==> src/rtl/seg7_ctrl.sv <==
// seg7_ctrl: memory-mapped 4-digit multiplexed 7-segment display driver.
// Registers: DATA (0x0), CTRL (0x4), BLINK (0x8), STATUS (0xC, read-only).
// The prescaler produces one tick every SCAN_DIV clocks; each tick advances
// the digit slot sequencer DIG0->DIG1->DIG2->DIG3->DIG0. Segment and digit
// select pins are active low and registered.
// Optional feature macro: SEG7_CTRL_BLINK_EN (per-digit blinking; when not
// defined the blink counter, phase and BLINK register do not exist).
module seg7_ctrl #(
    parameter int SCAN_DIV  = 25000,
    parameter int BLINK_DIV = 2048
) (
    input  logic        clk,
    input  logic        rst,
    input  logic [3:0]  wr_addr,
    input  logic        wr_en,
    input  logic [31:0] wr_data,
    input  logic [3:0]  wr_strb,
    input  logic [3:0]  rd_addr,
    input  logic        rd_en,
    output logic [31:0] rd_data,
    output logic [7:0]  seg_n,
    output logic [3:0]  dig_n
);

    localparam int PRESC_W = (SCAN_DIV > 2) ? $clog2(SCAN_DIV) : 1;
    localparam logic [PRESC_W-1:0] PRESC_MAX = PRESC_W'(SCAN_DIV - 1);

`ifdef SEG7_CTRL_BLINK_EN
    localparam int BLINK_W = (BLINK_DIV > 2) ? $clog2(BLINK_DIV) : 1;
    localparam logic [BLINK_W-1:0] BLINK_MAX = BLINK_W'(BLINK_DIV - 1);
`endif

    // Slot sequencer states; the encoding doubles as the scan index.
    typedef enum logic [1:0] {
        DIG0 = 2'd0,
        DIG1 = 2'd1,
        DIG2 = 2'd2,
        DIG3 = 2'd3
    } slot_t;

    slot_t              state_q, state_d;
    logic [PRESC_W-1:0] presc_q, presc_d;
    logic [19:0]        data_q,  data_d;
    logic               en_q,    en_d;
    logic [3:0]         digen_q, digen_d;
    logic [7:0]         seg_n_q, seg_n_d;
    logic [3:0]         dig_n_q, dig_n_d;
`ifdef SEG7_CTRL_BLINK_EN
    logic [3:0]         blink_q, blink_d;
    logic [BLINK_W-1:0] bcnt_q,  bcnt_d;
    logic               phase_q, phase_d;
`endif

    logic        tick_s;
    logic        wr_ok_s;
    logic [1:0]  idx_s;
    logic [3:0]  nib_s;
    logic [3:0]  dp_s;
    logic        blanked_s;
    logic        lit_s;
    logic        unused_s;

    // Active-low a..g pattern for one hex digit, bit order {g,f,e,d,c,b,a}.
    function automatic logic [6:0] hex7_n(input logic [3:0] nib);
        logic [6:0] pat;
        case (nib)
            4'h0:    pat = 7'h40;
            4'h1:    pat = 7'h79;
            4'h2:    pat = 7'h24;
            4'h3:    pat = 7'h30;
            4'h4:    pat = 7'h19;
            4'h5:    pat = 7'h12;
            4'h6:    pat = 7'h02;
            4'h7:    pat = 7'h78;
            4'h8:    pat = 7'h00;
            4'h9:    pat = 7'h10;
            4'hA:    pat = 7'h08;
            4'hB:    pat = 7'h03;
            4'hC:    pat = 7'h46;
            4'hD:    pat = 7'h21;
            4'hE:    pat = 7'h06;
            4'hF:    pat = 7'h0E;
            default: pat = 7'h7F;
        endcase
        return pat;
    endfunction

    assign idx_s    = state_q;
    assign wr_ok_s  = wr_en && (wr_strb == 4'b1111);
    assign nib_s    = data_q[{idx_s, 2'b00} +: 4];
    assign dp_s     = data_q[19:16];
    // Byte-lane and high data bits that no register decodes.
    assign unused_s = ^{wr_addr[1:0], rd_addr[1:0], wr_data[31:20]};

    // Next-state logic: prescaler, slot sequencer, blink, register writes, pins.
    always_comb begin
        tick_s    = 1'b0;
        presc_d   = presc_q - PRESC_W'(1);
        state_d   = state_q;
        data_d    = data_q;
        en_d      = en_q;
        digen_d   = digen_q;
        seg_n_d   = 8'hFF;
        dig_n_d   = 4'hF;
        blanked_s = 1'b0;
        lit_s     = 1'b0;
`ifdef SEG7_CTRL_BLINK_EN
        blink_d   = blink_q;
        bcnt_d    = bcnt_q;
        phase_d   = phase_q;
`endif

        // Prescaler reloads on the tick.
        if (presc_q == {PRESC_W{1'b0}}) begin
            tick_s  = 1'b1;
            presc_d = PRESC_MAX;
        end else begin
            presc_d = presc_q - PRESC_W'(1);
        end

        // Slot sequencer advances once per tick, independent of EN.
        case (state_q)
            DIG0:    state_d = tick_s ? DIG1 : DIG0;
            DIG1:    state_d = tick_s ? DIG2 : DIG1;
            DIG2:    state_d = tick_s ? DIG3 : DIG2;
            DIG3:    state_d = tick_s ? DIG0 : DIG3;
            default: state_d = DIG0;
        endcase

`ifdef SEG7_CTRL_BLINK_EN
        // Blink counter spans BLINK_DIV ticks per half-period.
        if (tick_s) begin
            if (bcnt_q == BLINK_MAX) begin
                bcnt_d  = {BLINK_W{1'b0}};
                phase_d = ~phase_q;
            end else begin
                bcnt_d  = bcnt_q + BLINK_W'(1);
            end
        end else begin
            bcnt_d = bcnt_q;
        end
        blanked_s = phase_q & blink_q[idx_s];
`else
        blanked_s = 1'b0;
`endif

        // Register writes only take effect with all byte strobes set.
        if (wr_ok_s) begin
            case (wr_addr[3:2])
                2'd0: data_d = wr_data[19:0];
                2'd1: begin
                    en_d    = wr_data[0];
                    digen_d = wr_data[7:4];
                end
                2'd2: begin
`ifdef SEG7_CTRL_BLINK_EN
                    blink_d = wr_data[3:0];
`endif
                end
                default: begin
                    // STATUS is read-only.
                end
            endcase
        end else begin
            data_d = data_q;
        end

        // Pin values for the slot currently being scanned; a dark slot
        // still occupies its full time so brightness stays uniform.
        lit_s = en_q & digen_q[idx_s] & ~blanked_s;
        if (lit_s) begin
            dig_n_d = ~(4'b0001 << idx_s);
            seg_n_d = {~dp_s[idx_s], hex7_n(nib_s)};
        end else begin
            dig_n_d = 4'hF;
            seg_n_d = 8'hFF;
        end
    end

    // State, register file and pin registers with synchronous reset.
    always_ff @(posedge clk) begin
        if (rst) begin
            state_q <= DIG0;
            presc_q <= PRESC_MAX;
            data_q  <= 20'h0_0000;
            en_q    <= 1'b0;
            digen_q <= 4'h0;
            seg_n_q <= 8'hFF;
            dig_n_q <= 4'hF;
`ifdef SEG7_CTRL_BLINK_EN
            blink_q <= 4'h0;
            bcnt_q  <= {BLINK_W{1'b0}};
            phase_q <= 1'b0;
`endif
        end else begin
            state_q <= state_d;
            presc_q <= presc_d;
            data_q  <= data_d;
            en_q    <= en_d;
            digen_q <= digen_d;
            seg_n_q <= seg_n_d;
            dig_n_q <= dig_n_d;
`ifdef SEG7_CTRL_BLINK_EN
            blink_q <= blink_d;
            bcnt_q  <= bcnt_d;
            phase_q <= phase_d;
`endif
        end
    end

    // Combinational read mux; zero when not reading.
    always_comb begin
        rd_data = 32'h0000_0000;
        if (rd_en) begin
            case (rd_addr[3:2])
                2'd0:    rd_data = {12'h000, data_q};
                2'd1:    rd_data = {24'h00_0000, digen_q, 3'b000, en_q};
`ifdef SEG7_CTRL_BLINK_EN
                2'd2:    rd_data = {28'h000_0000, blink_q};
`else
                2'd2:    rd_data = 32'h0000_0000;
`endif
                2'd3:    rd_data = {30'h0000_0000, idx_s};
                default: rd_data = 32'h0000_0000;
            endcase
        end else begin
            rd_data = 32'h0000_0000;
        end
    end

    assign seg_n = seg_n_q;
    assign dig_n = dig_n_q;

endmodule

==> config.mk <==
export PLATFORM = asap7
export DESIGN_NAME = seg7_ctrl
export DESIGN_NICKNAME = d
export VERILOG_FILES = /design/src/rtl/seg7_ctrl.sv
export SDC_FILE = /design/constraint.sdc
export NUM_CORES = 1
export LEC_CHECK = 0
export BUFFER_PORTS_ARGS = -buffer_cell BUFx2_ASAP7_75t_R
export CAP_MARGIN = 20
export CELL_PAD_IN_SITES_DETAIL_PLACEMENT = 0
export CELL_PAD_IN_SITES_GLOBAL_PLACEMENT = 2
export CORE_MARGIN = 2
export CORE_UTILIZATION = 31
export CORNER = TC
export CTS_BUF_LIST = BUFx8_ASAP7_75t_R
export DETAILED_ROUTE_END_ITERATION = 6
export GPL_ROUTABILITY_DRIVEN = 0
export PLACE_DENSITY_LB_ADDON = 0.1
export SETUP_SLACK_MARGIN = 20.0
export SLEW_MARGIN = 10
export SYNTH_ARGS = -nofsm -noshare
export SYNTH_HDL_FRONTEND = slang
export SYNTH_SLANG_ARGS = --single-unit
export TNS_END_PERCENT = 20
==> constraint.sdc <==
# times in ps, capacitances in fF
create_clock -name clk -period 240 [get_ports clk]
set_input_delay 24 -clock clk [delete_from_list [all_inputs] [get_ports clk]]
set_output_delay 24 -clock clk [all_outputs]
set_load 0.5 [all_outputs]
==> asap7_excerpts/config.mk <==
# From asap7/config.mk (excerpt)
# A value set with ?= is a default, which the design's own settings replace.
export DONT_USE_CELLS          = *x1p*_ASAP7* *xp*_ASAP7*
export DONT_USE_CELLS          += SDF* ICG*
export PLACE_DENSITY ?= 0.60
export MIN_ROUTING_LAYER       ?= M2
export MIN_CLK_ROUTING_LAYER   ?= M4
export MAX_ROUTING_LAYER       ?= M7
==> asap7_excerpts/tech.lef <==
# From asap7/lef/asap7_tech_1x_201209.lef (excerpt)
LAYER M1
  TYPE ROUTING ;
  DIRECTION VERTICAL ;
  PITCH 0.036 ;
  WIDTH 0.018 ;
END M1
LAYER M2
  TYPE ROUTING ;
  DIRECTION HORIZONTAL ;
  WIDTH 0.018 ;
  PITCH 0.045 0.036 ;
END M2
LAYER M3
  TYPE ROUTING ;
  DIRECTION VERTICAL ;
  PITCH 0.036 ;
  WIDTH 0.018 ;
END M3
LAYER M4
  TYPE ROUTING ;
  DIRECTION HORIZONTAL ;
  PITCH 0.048 ;
  WIDTH 0.024 ;
END M4
LAYER M5
  TYPE ROUTING ;
  DIRECTION VERTICAL ;
  PITCH 0.048 ;
  WIDTH 0.024 ;
END M5
LAYER M6
  TYPE ROUTING ;
  DIRECTION HORIZONTAL ;
  PITCH 0.064 ;
  WIDTH 0.032 ;
END M6
LAYER M7
  TYPE ROUTING ;
  DIRECTION VERTICAL ;
  PITCH 0.064 ;
  WIDTH 0.032 ;
  TYPE ROUTING ;
  DIRECTION VERTICAL ;
END M7
# From asap7/lef/asap7sc7p5t_28_R_1x_220121a.lef (excerpt)
SITE asap7sc7p5t
  CLASS CORE ;
  SIZE 0.054 BY 0.270 ;
END asap7sc7p5t
==> asap7_excerpts/setRC.tcl <==
# From asap7/setRC.tcl (excerpt)
# kohm/um and fF/um, for estimates until the routed wires are extracted.
set_layer_rc -layer M2 -resistance 4.62311E-02 -capacitance 1.84542E-01
set_layer_rc -layer M3 -resistance 3.63251E-02 -capacitance 1.53955E-01
set_layer_rc -layer M4 -resistance 2.03083E-02 -capacitance 1.89434E-01
set_layer_rc -layer M5 -resistance 1.93005E-02 -capacitance 1.71593E-01
set_layer_rc -layer M6 -resistance 1.18619E-02 -capacitance 1.76146E-01
set_layer_rc -layer M7 -resistance 1.25311E-02 -capacitance 1.47030E-01
set_wire_rc -signal -resistance 3.23151E-02 -capacitance 1.73323E-01
set_wire_rc -clock -resistance 5.13971E-02 -capacitance 1.44549E-01
==> asap7_excerpts/cells.lib <==
/* Excerpt of the cell library that the flow read, with its values unchanged. It holds, for a
   selection of cell families, the type with the most instances after synthesis of run 1. It also
   covers part of the worst setup path after layout of run 1. Delay tables are given for some arcs
   of that path. Where several tables fit an arc's edges, the slowest sets its delay; tables that
   set no delay on this path are left out. Units and nominal conditions, the same in each file, are
   given once. Everything else is left out. */
/* asap7/lib/NLDM/asap7sc7p5t_AO_RVT_TT_nldm_211120.lib.gz */
library (asap7sc7p5t_AO_RVT_TT_nldm_211120) {
  delay_model : table_lookup;
  capacitive_load_unit (1,ff);
  leakage_power_unit : "1pW";
  time_unit : "1ps";
  voltage_unit : "1V";
  nom_temperature : 25;
  nom_voltage : 0.7;
  operating_conditions (PVT_0P7V_25C) {
    process : 1;
    temperature : 25;
    voltage : 0.7;
  }
  lu_table_template (delay_template_7x7_x1) {
    variable_1 : input_net_transition;
    variable_2 : total_output_net_capacitance;
  }
  cell (AO221x1_ASAP7_75t_R) {
    area : 0.1458;
    pin (Y) {
      direction : output;
      function : "(A1 * A2) + (B1 * B2) + (C)";
      timing () {
        related_pin : "B1";
        timing_sense : positive_unate;
        timing_type : combinational;
        when : "(A1 * !A2 * B2 * !C)";
        cell_fall (delay_template_7x7_x1) {
          index_1 ("5, 10, 20, 40, 80, 160, 320");
          index_2 ("0.72, 1.44, 2.88, 5.76, 11.52, 23.04, 46.08");
          values ( \
            "26.8855, 30.4785, 36.3988, 46.6858, 65.8025, 103.277, 177.973", \
            "28.1389, 31.7204, 37.649, 47.9072, 67.0472, 104.522, 179.218", \
            "30.8034, 34.3809, 40.309, 50.6063, 69.7396, 107.217, 181.914", \
            "36.5942, 40.2273, 46.1038, 56.44, 75.547, 113.018, 187.709", \
            "44.5394, 48.2305, 54.4412, 64.9621, 84.3403, 121.848, 196.551", \
            "55.5984, 59.5933, 65.8996, 76.4503, 95.9521, 133.813, 208.627", \
            "70.2186, 74.693, 81.4212, 92.3524, 111.792, 149.34, 224.652" \
          );
        }
      }
    }
    pin (A1) {
      direction : input;
      capacitance : 0.47191;
    }
    pin (A2) {
      direction : input;
      capacitance : 0.437606;
    }
    pin (B1) {
      direction : input;
      capacitance : 0.517836;
    }
    pin (B2) {
      direction : input;
      capacitance : 0.484954;
    }
    pin (C) {
      direction : input;
      capacitance : 0.481658;
    }
  }
}
/* asap7/lib/NLDM/asap7sc7p5t_INVBUF_RVT_TT_nldm_220122.lib.gz */
library (asap7sc7p5t_INVBUF_RVT_TT_nldm_211120) {
  cell (BUFx2_ASAP7_75t_R) {
    area : 0.0729;
    leakage_power () {
      value : 136.426;
    }
    pin (Y) {
      direction : output;
      function : "A";
    }
    pin (A) {
      direction : input;
      capacitance : 0.534279;
    }
  }
  cell (INVx1_ASAP7_75t_R) {
    area : 0.04374;
    leakage_power () {
      value : 51.1588;
    }
    pin (Y) {
      direction : output;
      function : "!A";
    }
    pin (A) {
      direction : input;
      capacitance : 0.619928;
    }
  }
}
/* asap7/lib/NLDM/asap7sc7p5t_OA_RVT_TT_nldm_211120.lib.gz */
library (asap7sc7p5t_OA_RVT_TT_nldm_211120) {
  cell (OA211x2_ASAP7_75t_R) {
    area : 0.11664;
    leakage_power () {
      value : 158.446;
    }
    pin (Y) {
      direction : output;
      function : "(A1 * B * C) + (A2 * B * C)";
    }
    pin (A1) {
      direction : input;
      capacitance : 0.488092;
    }
    pin (A2) {
      direction : input;
      capacitance : 0.516908;
    }
    pin (B) {
      direction : input;
      capacitance : 0.393812;
    }
    pin (C) {
      direction : input;
      capacitance : 0.404454;
    }
  }
}
/* asap7/lib/NLDM/asap7sc7p5t_SEQ_RVT_TT_nldm_220123.lib */
library (asap7sc7p5t_SEQ_RVT_TT_nldm_220123) {
  cell (DFFHQNx1_ASAP7_75t_R) {
    area : 0.2916;
    leakage_power () {
      value : 229.737;
    }
    pin (QN) {
      direction : output;
      function : "IQN";
    }
    pin (CLK) {
      direction : input;
      capacitance : 0.474736;
    }
    pin (D) {
      direction : input;
      capacitance : 0.558822;
    }
    ff (IQN,IQNN) {
      clocked_on : "CLK";
      next_state : "!D";
    }
  }
}
/* asap7/lib/NLDM/asap7sc7p5t_SIMPLE_RVT_TT_nldm_211120.lib.gz */
library (asap7sc7p5t_SIMPLE_RVT_TT_nldm_211120) {
  lu_table_template (delay_template_7x7_x1) {
    variable_1 : input_net_transition;
    variable_2 : total_output_net_capacitance;
  }
  cell (AND2x4_ASAP7_75t_R) {
    area : 0.1458;
    pin (Y) {
      direction : output;
      function : "(A * B)";
      timing () {
        related_pin : "A";
        timing_sense : positive_unate;
        timing_type : combinational;
        cell_fall (delay_template_7x7_x1) {
          index_1 ("5, 10, 20, 40, 80, 160, 320");
          index_2 ("2.88, 5.76, 11.52, 23.04, 46.08, 92.16, 184.32");
          values ( \
            "19.2919, 22.3736, 27.6542, 37.3684, 56.2823, 93.8755, 168.938", \
            "21.0385, 24.1266, 29.4089, 39.1253, 58.0468, 95.6436, 170.705", \
            "24.7494, 27.8549, 33.1097, 42.8362, 61.7515, 99.3478, 174.413", \
            "31.4456, 34.5488, 39.899, 49.642, 68.5522, 106.17, 181.228", \
            "40.9609, 44.3947, 49.9435, 59.8441, 78.7816, 116.308, 191.364", \
            "54.641, 58.378, 64.2611, 74.2872, 93.2623, 130.94, 205.854", \
            "73.4681, 77.7705, 84.2527, 94.7185, 113.777, 151.309, 226.454" \
          );
        }
      }
    }
    pin (A) {
      direction : input;
      capacitance : 1.02282;
    }
    pin (B) {
      direction : input;
      capacitance : 0.986417;
    }
  }
  cell (NAND2x1_ASAP7_75t_R) {
    area : 0.08748;
    leakage_power () {
      value : 91.2355;
    }
    pin (Y) {
      direction : output;
      function : "(!A) + (!B)";
    }
    pin (A) {
      direction : input;
      capacitance : 0.990183;
    }
    pin (B) {
      direction : input;
      capacitance : 0.990331;
    }
  }
}
* The excerpt's cells in the synthesized netlist of run 1
** Cells by type
- DFFHQNx1 :: count 54, total area 15.746 um^2
- OA211x2 :: count 41, total area 4.782 um^2
- INVx1 :: count 33, total area 1.443 um^2
- NAND2x1 :: count 32, total area 2.799 um^2
- BUFx2 :: count 27, total area 1.968 um^2
- AO221x1 :: count 6, total area 0.875 um^2
- AND2x4 :: count 1, total area 0.146 um^2
- types not in the excerpt (23) :: count 129, total area 13.836 um^2
- all cells :: count 323, total area 41.597 um^2

* Slew, load and delay along the final worst setup path of run 1
Extracted parasitics: loads include the wires, and delays are computed at the effective capacitance, not at the whole load.
** Start of the path
- Path type :: flip-flop to flip-flop
- Clock arrival at the launching flip-flop :: 49.4 ps
** Arc by arc
- DFFHQNx1 :: arc CLK to QN, edge in and out rise to fall, wire delay to the input 0.0 ps, input slew 18.5 ps, output load 4.50 fF, arc delay 70.3 ps
- BUFx6f :: arc A to Y, edge in and out fall to fall, wire delay to the input 0.2 ps, input slew 47.3 ps, output load 8.26 fF, arc delay 32.4 ps
- AND2x4 :: arc A to Y, edge in and out fall to fall, wire delay to the input 1.5 ps, input slew 16.9 ps, output load 2.00 fF, arc delay 22.6 ps
- AO211x2 :: arc B to Y, edge in and out fall to fall, wire delay to the input 0.1 ps, input slew 8.5 ps, output load 2.54 fF, arc delay 27.1 ps
- OA211x2 :: arc C to Y, edge in and out fall to fall, wire delay to the input 0.1 ps, input slew 15.2 ps, output load 2.72 fF, arc delay 43.9 ps
- OR3x1 :: arc B to Y, edge in and out fall to fall, wire delay to the input 0.5 ps, input slew 20.1 ps, output load 0.61 fF, arc delay 30.4 ps
- AO221x1 :: arc B1 to Y, edge in and out fall to fall, wire delay to the input 0.0 ps, input slew 11.0 ps, output load 0.63 fF, arc delay 27.9 ps
** End of the path
- Arrival :: 306.6 ps
- Required time :: 287.9 ps
- Setup slack :: -18.6 ps

==> results of run 1 <==
[power by group through the flow]
stage	Combinational, W	Clock, W	Sequential, W
after CTS	0.0000378	0.000167	0.000270
after global placement	0.0000371	0	0.000280
after floorplan	0.0000226	0	0.000281
final	0.0000381	0.000162	0.000270
after global routing	0.0000406	0.000176	0.000270
after detailed placement	0.0000372	0	0.000280
[layer usage]
layer	up-vias	wire (µm)	track usage, %
M1	1305	-	-
M5	0	39	1.559
M2	1705	429	10.99
M7	-	0	0
M6	0	0	0
M4	37	111	3.469
M3	137	440	9.249
[worst max path at each step]
stage	slack [ps]	from	end	cells after the start
finish	-19	idx_s[1]	seg_n[0]	6
global route	-25	idx_s[1]	seg_n[2]	6
CTS	-19	idx_s[1]	seg_n[2]	6
detailed placement	-22	idx_s[1]	seg_n[2]	6
global placement	-22	idx_s[1]	seg_n[6]	6
floorplan	-34	presc_q[2]	presc_q[12]	6
[state kept, by name (all words and copies together), names as in the netlist]
signal,count
data_q,20
presc_q,15
seg_n,8
dig_n,4
digen_q,4
idx_s,2
en_q,1
[area by class of cell]
cell class              instances  area (µm²)  area share, %
multi-input cells             205       22.69          42.17
flip-flops and latches         54       15.75          29.27
repair buffers                119       9.871          18.35
well taps                      84       2.449          4.553
inverters                      34       1.516          2.818
clock buffers                   5      0.8748          1.626
tie cells                      12      0.5249         0.9756
clock inverters                 2      0.1312         0.2439
[timing repair]
item,4_1_cts,5_1_grt
hold endpoints to repair,0,2
gates cloned,1,0
gates resized for setup,12,1
setup endpoints to repair,32,32
pin swaps,20,13
setup buffers,6,2
hold buffers,0,2
[synthesized netlist by cell type, drive strengths merged (3+ instances only)]
cell type   n
OR3        15
AO211       4
NOR2       19
AND4        9
XOR2        3
BUF        29
NAND2      32
DFFHQN     54
AOI211      5
OA211      41
XNOR2       8
AO221       6
AND3        9
AO21       19
AND2       16
OA21        7
AOI21       4
OR2         4
INV        34
[cell families (layout without fill, tap and decap cells)]
kind of cell | count (synthesis) | count (layout) | synth area share (%)
buffers and inverters | 63 | 160 | 8.903
xor gates and xnor gates | 11 | 11 | 4.241
other | 1 | 12 | 0.1052
and+or+nand+nor | 104 | 104 | 22.75
DFF | 54 | 54 | 37.85
AOI/OAI and AO/OA | 89 | 89 | 25.83
adders and majority gates | 1 | 1 | 0.3155
[per-stage QoR]
stage               instances  setup WS (ps)
finish                    515         -18.65
global route              515         -24.98
CTS                       511         -18.84
detailed placement        497         -22.15
global placement          497         -22.23
floorplan                 334         -34.02
[worst reg2reg max path: stages (launching register included)]
cell	delay, ps
DFFHQNx1	70
BUFx6f	33
AND2x4	24
AO211x2	27
OA211x2	44
OR3x1	31
AO221x1	28
[cell usage in the layout (no fill, tap or decap), drive strengths merged, types with 5 or more instances in the layout]
cell type,n
AOI211,5
NOR2,19
AO21,19
BUF,124
OR3,15
AND2,16
NAND2,32
INV,36
OA21,7
XNOR2,8
DFFHQN,54
TIELO,12
AO221,6
OA211,41
AND4,9
AND3,9
==> flow_summary.yaml, run 1 <==
status:
  outcome: "complete, but fails checks"
  violations: "setup timing"
global_routing:
  grt_first_pass_wirelength_um: 1580
  grt_use_total_pct: 5.138
  grt_max_degree: 32
  grt_pass1_vias: 3022
  grt.overflow.total: 0
detailed_routing:
  antenna_left: 0
  drtIter0Drc: 63
  drtPass1Iterations: 2
  drcViolationCount: 0
  wl_per_cell_um: 1.983
  drt-total-wl_um: 1021
  via_per_inst: 6.183
  vias: 3184
critical_path:
  end_kind: "flip-flop"
  startpoint_type: "flip-flop"
  cpLargestDelayFamily: "compound AO/OA/AOI/OAI gates"
  critPathMaxStageDelay_ps: 70
  crit_path_cell_trace: "BUFx6f -> AND2x4 -> AO211x2 -> OA211x2 -> OR3x1 -> AO221x1"
  worstPathArrival_ps: 307
  reg2reg_depth: 6
  ff2ff_setup_slack_ps: -19
  crit_fanout: 7
  critPathRequiredTime_ps: 288
  cp_slowest_cell: "DFFHQNx1"
  rr_startpoint: "idx_s[1]"
  r2r-end: "seg_n[0]"
  crit_buf_inv: 1
  path_class: "flip-flop to flip-flop"
clocking:
  cts_buffers: 5
  ctsLongestPathBuffers: 2
  clkTransAtPathRegs_ps: 19
  htreeDepth: 2
  numClockSinks: 54
  root_buffer: "BUFx8"
  clk_latency_ps: 51
  cts_tree: "built"
floorplanning:
  die_area_um2: 242.8
  die_x_um: 15.58
  initial_core_util_pct: 31.89
  rows: 42
  ios: 92
  die_h_um: 15.58
  coreArea_um2: 130.4
synthesis:
  synth_cell_types: 30
  syn-cell-area_um2: 41.60
  postSynthAreaPerCell_um2: 0.1288
  synth_top_area_cell: "DFFHQNx1"
  synth_seq_cells: 54
  synthCells: 323
  ys_warn_count: 1
  synth-main-ff-cell: "DFFHQNx1"
  synth_top_area_share_pct: 37.85
  seq_area_frac_synth_pct: 37.85
  async_flop_share_pct: 0
  synthTopCellsByArea: "DFFHQNx1 38%, OA211x2 11%, NAND2x1 6.7%"
timing:
  relSlewSlack_pct: 79.76
  skew_ps: 3.390
  period_minus_slack_ps: 258.6
  setup_viol: 22
  finalSetupTns_ps: -182.0
  finalCritPeriodShare_pct: 107.8
  hold_ws_ps: 3.943
  worstMarginPinSlew_ps: 64.77
  max_freq_ghz: 3.866
  worst_slack_ps: -18.65
  maxSlewViolCount: 0
  hold_viol: 0
  rsz0062_at_grt: "yes"
power:
  finalPower_w: 0.0004705
  p_leak_nw: 59.78
  p_int_w: 0.0003630
  powerDensity_mw_per_mm2: 8745
  p_seq_share_pct: 57.4
  clkPwrFrac_pct: 34.4
  sw_frac_of_total_pct: 22.83
  power.switching_w: 0.0001074
  vdd_drop_max_uv: 3030
  p_comb_share_pct: 8.1
final_layout:
  final_cell_area_um2: 53.80
  utilization_pct: 41.25
  antennaDiodeCount: 0
  fillers: 670
  area_growth_pct: 29.34
  drive_above_1_share_pct: 51.74
  fin_nets: 479
worst_hold_path:
  worstHoldStart: "wr_data[15]"
  min_path_cells: 2
  holdPathEnd: "data_q[15]"
  hold_path.class: "primary input to flip-flop"
placement:
  hpwl_um: 791
  io_buffers: 63
  place_area_um2: 51.22
job:
  maxCapViolations: 0
Note: power is estimated with default switching activity, not from simulation.
==> run 2, diff against run 1 <==
--- a/config.mk
+++ b/config.mk
@@ -16,7 +16,7 @@
 export DETAILED_ROUTE_END_ITERATION = 6
 export GPL_ROUTABILITY_DRIVEN = 0
 export PLACE_DENSITY_LB_ADDON = 0.1
-export SETUP_SLACK_MARGIN = 20.0
+export SETUP_SLACK_MARGIN = 5.0
 export SLEW_MARGIN = 10
 export SYNTH_ARGS = -nofsm -noshare
 export SYNTH_HDL_FRONTEND = slang
==> run 2 against run 1 <==
The run still ends with setup timing unresolved; die area unchanged; highest routed layer unchanged; first-iteration DRC count down 13%; wire length did not move; worst hold slack got worse by 1.2 ps; via count fell by 2.2%; worst setup slack better by 0.75 ps.
==> flow_summary.yaml, run 2 (synthesized netlist as in run 1, its figures left out) <==
power:
  vdd_drop_max_uv: 4173
  p_leak_nw: 59.70
  finalPower_w: 0.0004859
  powerDensity_mw_per_mm2: 9046
floorplanning:
  ios: 92
  initial_core_util_pct: 31.89
  die_x_um: 15.58
  coreArea_um2: 130.4
  die_h_um: 15.58
  rows: 42
  die_area_um2: 242.8
detailed_routing:
  drt-total-wl_um: 1021
  via_per_inst: 6.070
  antenna_left: 0
  wl_per_cell_um: 1.990
  drtPass1Iterations: 3
  drtIter0Drc: 55
  drcViolationCount: 0
  vias: 3114
final_layout:
  final_cell_mix: "61 x BUFx2, 54 x DFFHQNx1, 47 x BUFx3"
  largest_reg_flops: 20
  antennaDiodeCount: 0
  fin_nets: 476
  drive_above_1_share_pct: 51.28
  regMostFlops: "data_q"
  final_common_cell: "BUFx2"
  area_growth_pct: 29.13
clocking:
  ctsLongestPathBuffers: 2
  root_buffer: "BUFx8"
  numClockSinks: 54
  clkTransAtPathRegs_ps: 20
  ctsHoldBuffers: 0
  cts_buffers: 5
  cts_tree: "built"
  htreeDepth: 2
  clk_latency_ps: 51
critical_path:
  path_class: "flip-flop to flip-flop"
  rr_startpoint: "idx_s[1]"
  ff2ff_setup_slack_ps: -18
  crit_path_cell_trace: "BUFx3 -> NAND2x1 -> OA211x2 -> OR2x2 -> OA211x2 -> OR3x1"
  end_kind: "flip-flop"
  startpoint_type: "flip-flop"
  crit_fanout: 6
  worstPathArrival_ps: 304
  cp_slowest_cell: "DFFHQNx1"
  r2r-end: "seg_n[2]"
  cp-startpoint: "idx_s[1]"
  critPathRequiredTime_ps: 286
  crit_path_end: "seg_n[2]"
  cpLargestDelayFamily: "compound AO/OA/AOI/OAI gates"
  critPathMaxStageDelay_ps: 68
  reg2reg_depth: 6
  cpMostUsedCell: "OA211x2"
  crit_buf_inv: 1
  critical_path_depth: 6
timing:
  skew_ps: 3.583
  hold_ws_ps: 2.732
  relSlewSlack_pct: 81.62
  finalCritPeriodShare_pct: 107.5
  max_freq_ghz: 3.878
  hold_viol: 0
  worst_slack_ps: -17.90
  maxSlewViolCount: 0
  period_minus_slack_ps: 257.9
  rsz0062_at_grt: "yes"
  worstMarginPinSlew_ps: 58.81
  setup_viol: 23
placement:
  hpwl_um: 807.1
  io_buffers: 63
global_routing:
  grt_use_total_pct: 5.116
  grt_first_pass_wirelength_um: 1582
  grt_max_degree: 30
  grt_pass1_vias: 3029
  grt.overflow.total: 0
status:
  violations: "setup timing"
  outcome: "complete, but fails checks"
job:
  maxCapViolations: 0
worst_hold_path:
  hold_path.class: "primary input to flip-flop"
==> run 2: where the power goes <==
part / total (W) / switching (W) / leakage, nW / internal (W)
combinational: 0.0000375 / 0.0000177 / 46.4 / 0.0000197
clock: 0.000178 / 0.0000899 / 1.59 / 0.0000884
sequential: 0.000270 / 0.00000177 / 11.7 / 0.000268
total: 0.000486 / 0.000109 / 59.7 / 0.000376
==> run 2: final cells by class <==
cell class              instances  area [µm²]
fillers                       693       76.72
multi-input cells             205       22.57
flip-flops and latches         54       15.75
repair buffers                116       9.725
well taps                      84       2.449
inverters                      34       1.502
clock buffers                   6       1.050
tie cells                      12      0.5249
clock inverters                 2      0.1458
==> run 2: worst min path at each step <==
stage | start | slack, ps | depth (start not counted) | endpoint
floorplan | wr_data[4] | 43 | 1 | digen_q[0]
finish | wr_data[17] | 3 | 2 | data_q[17]
global placement | presc_q[14] | 53 | 1 | presc_q[14]
global route | wr_data[13] | 0.3 | 2 | data_q[13]
CTS | wr_data[9] | 2 | 2 | data_q[9]
detailed placement | presc_q[14] | 52 | 1 | presc_q[14]
==> run 2: what timing repair did <==
action / CTS / global route
pin swaps: 20 / 19
setup endpoints to repair: 30 / 30
setup buffers: 5 / 4
gates cloned: 0 / 1
resized for setup: 11 / 4
==> run 2: through the flow <==
step | instance area (µm²) | utilization (%) | setup WS [ps] | setup TNS [ps] | std cells
after detailed placement | 51.03 | 39.12 | -14.13 | -254.8 | 495
after CTS | 53.07 | 40.69 | -16.17 | -143.5 | 508
after global placement | 51.03 | 39.12 | -13.63 | -236.8 | 495
after floorplan | 42.08 | - | -34.02 | -219.4 | 334
final | 53.71 | 41.18 | -17.90 | -209.0 | 513
after global routing | 53.71 | 41.18 | -22.52 | -399.4 | 513
==> run 2: layer usage <==
| metal | vias to the layer above | wire length (µm) | share of wire (%) | global-route usage, % |
|---|---|---|---|---|
| M5 | 0 | 40 | 3.9 | 1.791 |
| M2 | 1636 | 427 | 42 | 10.83 |
| M7 | - | 0 | 0 | 0 |
| M3 | 140 | 447 | 44 | 9.360 |
| M1 | 1300 | - | - | - |
| M4 | 38 | 106 | 10 | 3.164 |
| M6 | 0 | 0 | 0 | 0 |
==> run 3, diff against run 2 <==
--- a/config.mk
+++ b/config.mk
@@ -9,13 +9,15 @@
 export CAP_MARGIN = 20
 export CELL_PAD_IN_SITES_DETAIL_PLACEMENT = 0
 export CELL_PAD_IN_SITES_GLOBAL_PLACEMENT = 2
+export CORE_ASPECT_RATIO = 1.4
 export CORE_MARGIN = 2
 export CORE_UTILIZATION = 31
 export CORNER = TC
 export CTS_BUF_LIST = BUFx8_ASAP7_75t_R
+export CTS_CLUSTER_DIAMETER = 15
 export DETAILED_ROUTE_END_ITERATION = 6
 export GPL_ROUTABILITY_DRIVEN = 0
-export PLACE_DENSITY_LB_ADDON = 0.1
+export PLACE_DENSITY = 0.79
 export SETUP_SLACK_MARGIN = 5.0
 export SLEW_MARGIN = 10
 export SYNTH_ARGS = -nofsm -noshare
==> run 3 against run 2 <==
The run still ends with setup timing unresolved; critical path depth unchanged; non-clock buffer count shrank 5; worst hold slack got worse by 1.4 ps; critical endpoint is now seg_n[0].
==> flow_summary.yaml, run 3 (synthesized netlist as in run 1, its figures left out) <==
status:
  outcome: "complete, but fails checks"
  violations: "setup timing"
critical_path:
  crit_buf_inv: 1
  cp_slowest_cell: "DFFHQNx1"
  ff2ff_setup_slack_ps: -16
  cpLargestDelayFamily: "compound AO/OA/AOI/OAI gates"
  path_class: "flip-flop to flip-flop"
  worstPathArrival_ps: 302
  r2r-end: "seg_n[0]"
  startpoint_type: "flip-flop"
  rr_startpoint: "idx_s[1]"
  critPathMaxStageDelay_ps: 65
  crit_fanout: 9
  cp-startpoint: "idx_s[1]"
  reg2reg_depth: 6
  end_kind: "flip-flop"
  crit_path_cell_trace: "BUFx6f -> AND2x2 -> AO211x2 -> OA211x2 -> OR3x1 -> AO221x1"
  critPathRequiredTime_ps: 287
detailed_routing:
  drcViolationCount: 0
  drtIter0Drc: 67
  drt-total-wl_um: 965
  via_per_inst: 5.826
  vias: 3053
  antenna_left: 0
  wl_m4_um: 71
  drtPass1Iterations: 2
  m2Wirelength_um: 370
  wl_m3_um: 472
  wl_per_cell_um: 1.842
final_layout:
  largest_reg_flops: 20
  area_growth_pct: 28.60
  regMostFlops: "data_q"
  antennaDiodeCount: 0
  drive_above_1_share_pct: 49.76
  final_common_cell: "BUFx2"
  fillers: 676
  final_cell_mix: "62 x BUFx2, 54 x DFFHQNx1, 41 x OA211x2, 41 x BUFx3, 33 x INVx1"
  fin_nets: 471
timing:
  finalSetupTns_ps: -104.7
  setup_viol: 16
  maxSlewViolCount: 0
  skew_ps: 4.076
  rsz0062_at_grt: "yes"
  relSlewSlack_pct: 75.39
  finalCritPeriodShare_pct: 106.5
  period_minus_slack_ps: 255.6
  worst_slack_ps: -15.61
  worstMarginPinSlew_ps: 78.75
  max_freq_ghz: 3.912
  hold_viol: 0
power:
  vdd_drop_max_uv: 3208
  p_leak_nw: 57.97
  finalPower_w: 0.0004909
  powerDensity_mw_per_mm2: 9176
worst_hold_path:
  hold_path.class: "primary input to flip-flop"
  worstHoldStart: "wr_data[15]"
  min_path_cells: 2
  holdPathEnd: "data_q[15]"
floorplanning:
  ios: 92
  die_area_um2: 244.2
  die_x_um: 13.79
  coreArea_um2: 131.2
  initial_core_util_pct: 31.70
  rows: 50
  die_h_um: 17.71
global_routing:
  grt_use_total_pct: 4.749
  grt_first_pass_wirelength_um: 1509
  grt.overflow.total: 0
  grt_pass1_vias: 2947
  grt_max_degree: 32
clocking:
  root_buffer: "BUFx8"
  htreeDepth: 2
  ctsLongestPathBuffers: 2
  clk_latency_ps: 52
  cts_tree: "built"
  clkTransAtPathRegs_ps: 23
  cts_buffers: 5
  numClockSinks: 54
placement:
  hpwl_um: 785.3
  io_buffers: 63
job:
  maxCapViolations: 0
run 3: cell type report:
| class | instances | area, µm² | area share, % |
|---|---|---|---|
| clock buffer | 6 | 1.050 | 1.962 |
| clock inverter | 2 | 0.2041 | 0.3816 |
| inverter | 34 | 1.502 | 2.807 |
| multi-input combinational | 205 | 22.28 | 41.65 |
| sequential | 54 | 15.75 | 29.44 |
| tap | 100 | 2.916 | 5.451 |
| tie | 12 | 0.5249 | 0.9812 |
| timing repair buffer | 111 | 9.273 | 17.33 |
run 3: worst max-delay path by stage:
stage          slack, ps           to  cells after the start
2_1_floorplan        -34  presc_q[12]                      6
3_3_place_gp         -12     seg_n[0]                      7
3_5_place_dp         -14   presc_q[4]                      6
4_1_cts              -16   rd_data[0]                      5
5_1_grt              -22   rd_data[0]                      5
6_report             -16     seg_n[0]                      6
run 3: power by group:
| group | internal (W) | switching [W] | leakage [nW] |
|---|---|---|---|
| logic | 0.0000189 | 0.0000174 | 44.6 |
| clock network | 0.0000905 | 0.0000942 | 1.69 |
| registers | 0.000268 | 0.00000187 | 11.7 |
| total | 0.000377 | 0.000113 | 58.0 |
run 3: timing repair:
| item | in CTS | in global routing |
|---|---|---|
| gates resized for setup | 6 | 1 |
| pin swaps | 11 | 9 |
| setup buffers | 2 | 3 |
| hold buffers | 0 | 1 |
| hold endpoints to repair | 0 | 1 |
| setup endpoints to repair | 29 | 30 |
run 3: metal layers:
metal	share of wire, %	global-route usage, %	vias to the layer above
M1	-	-	1290
M3	49	9.757	127
M2	38	9.136	1593
M5	5.2	2.176	2
M6	0	0	0
M4	7.4	2.027	41
M7	0	0	-
run 3: stage by stage:
| stage | setup WS (ps) | area [µm²] | util, % | hold slack [ps] | std cells |
|---|---|---|---|---|---|
| 3_3_place_gp | -12.15 | 51.35 | 39.13 | 51.84 | 510 |
| 5_1_grt | -22.19 | 53.49 | 40.77 | 0.1693 | 524 |
| 2_1_floorplan | -34.02 | 42.08 | - | 43.40 | 334 |
| 3_5_place_dp | -14.33 | 51.35 | 39.13 | 52.94 | 510 |
| 6_report | -15.61 | 53.49 | 40.77 | 1.363 | 524 |
| 4_1_cts | -15.80 | 53.04 | 40.42 | 1.885 | 520 |
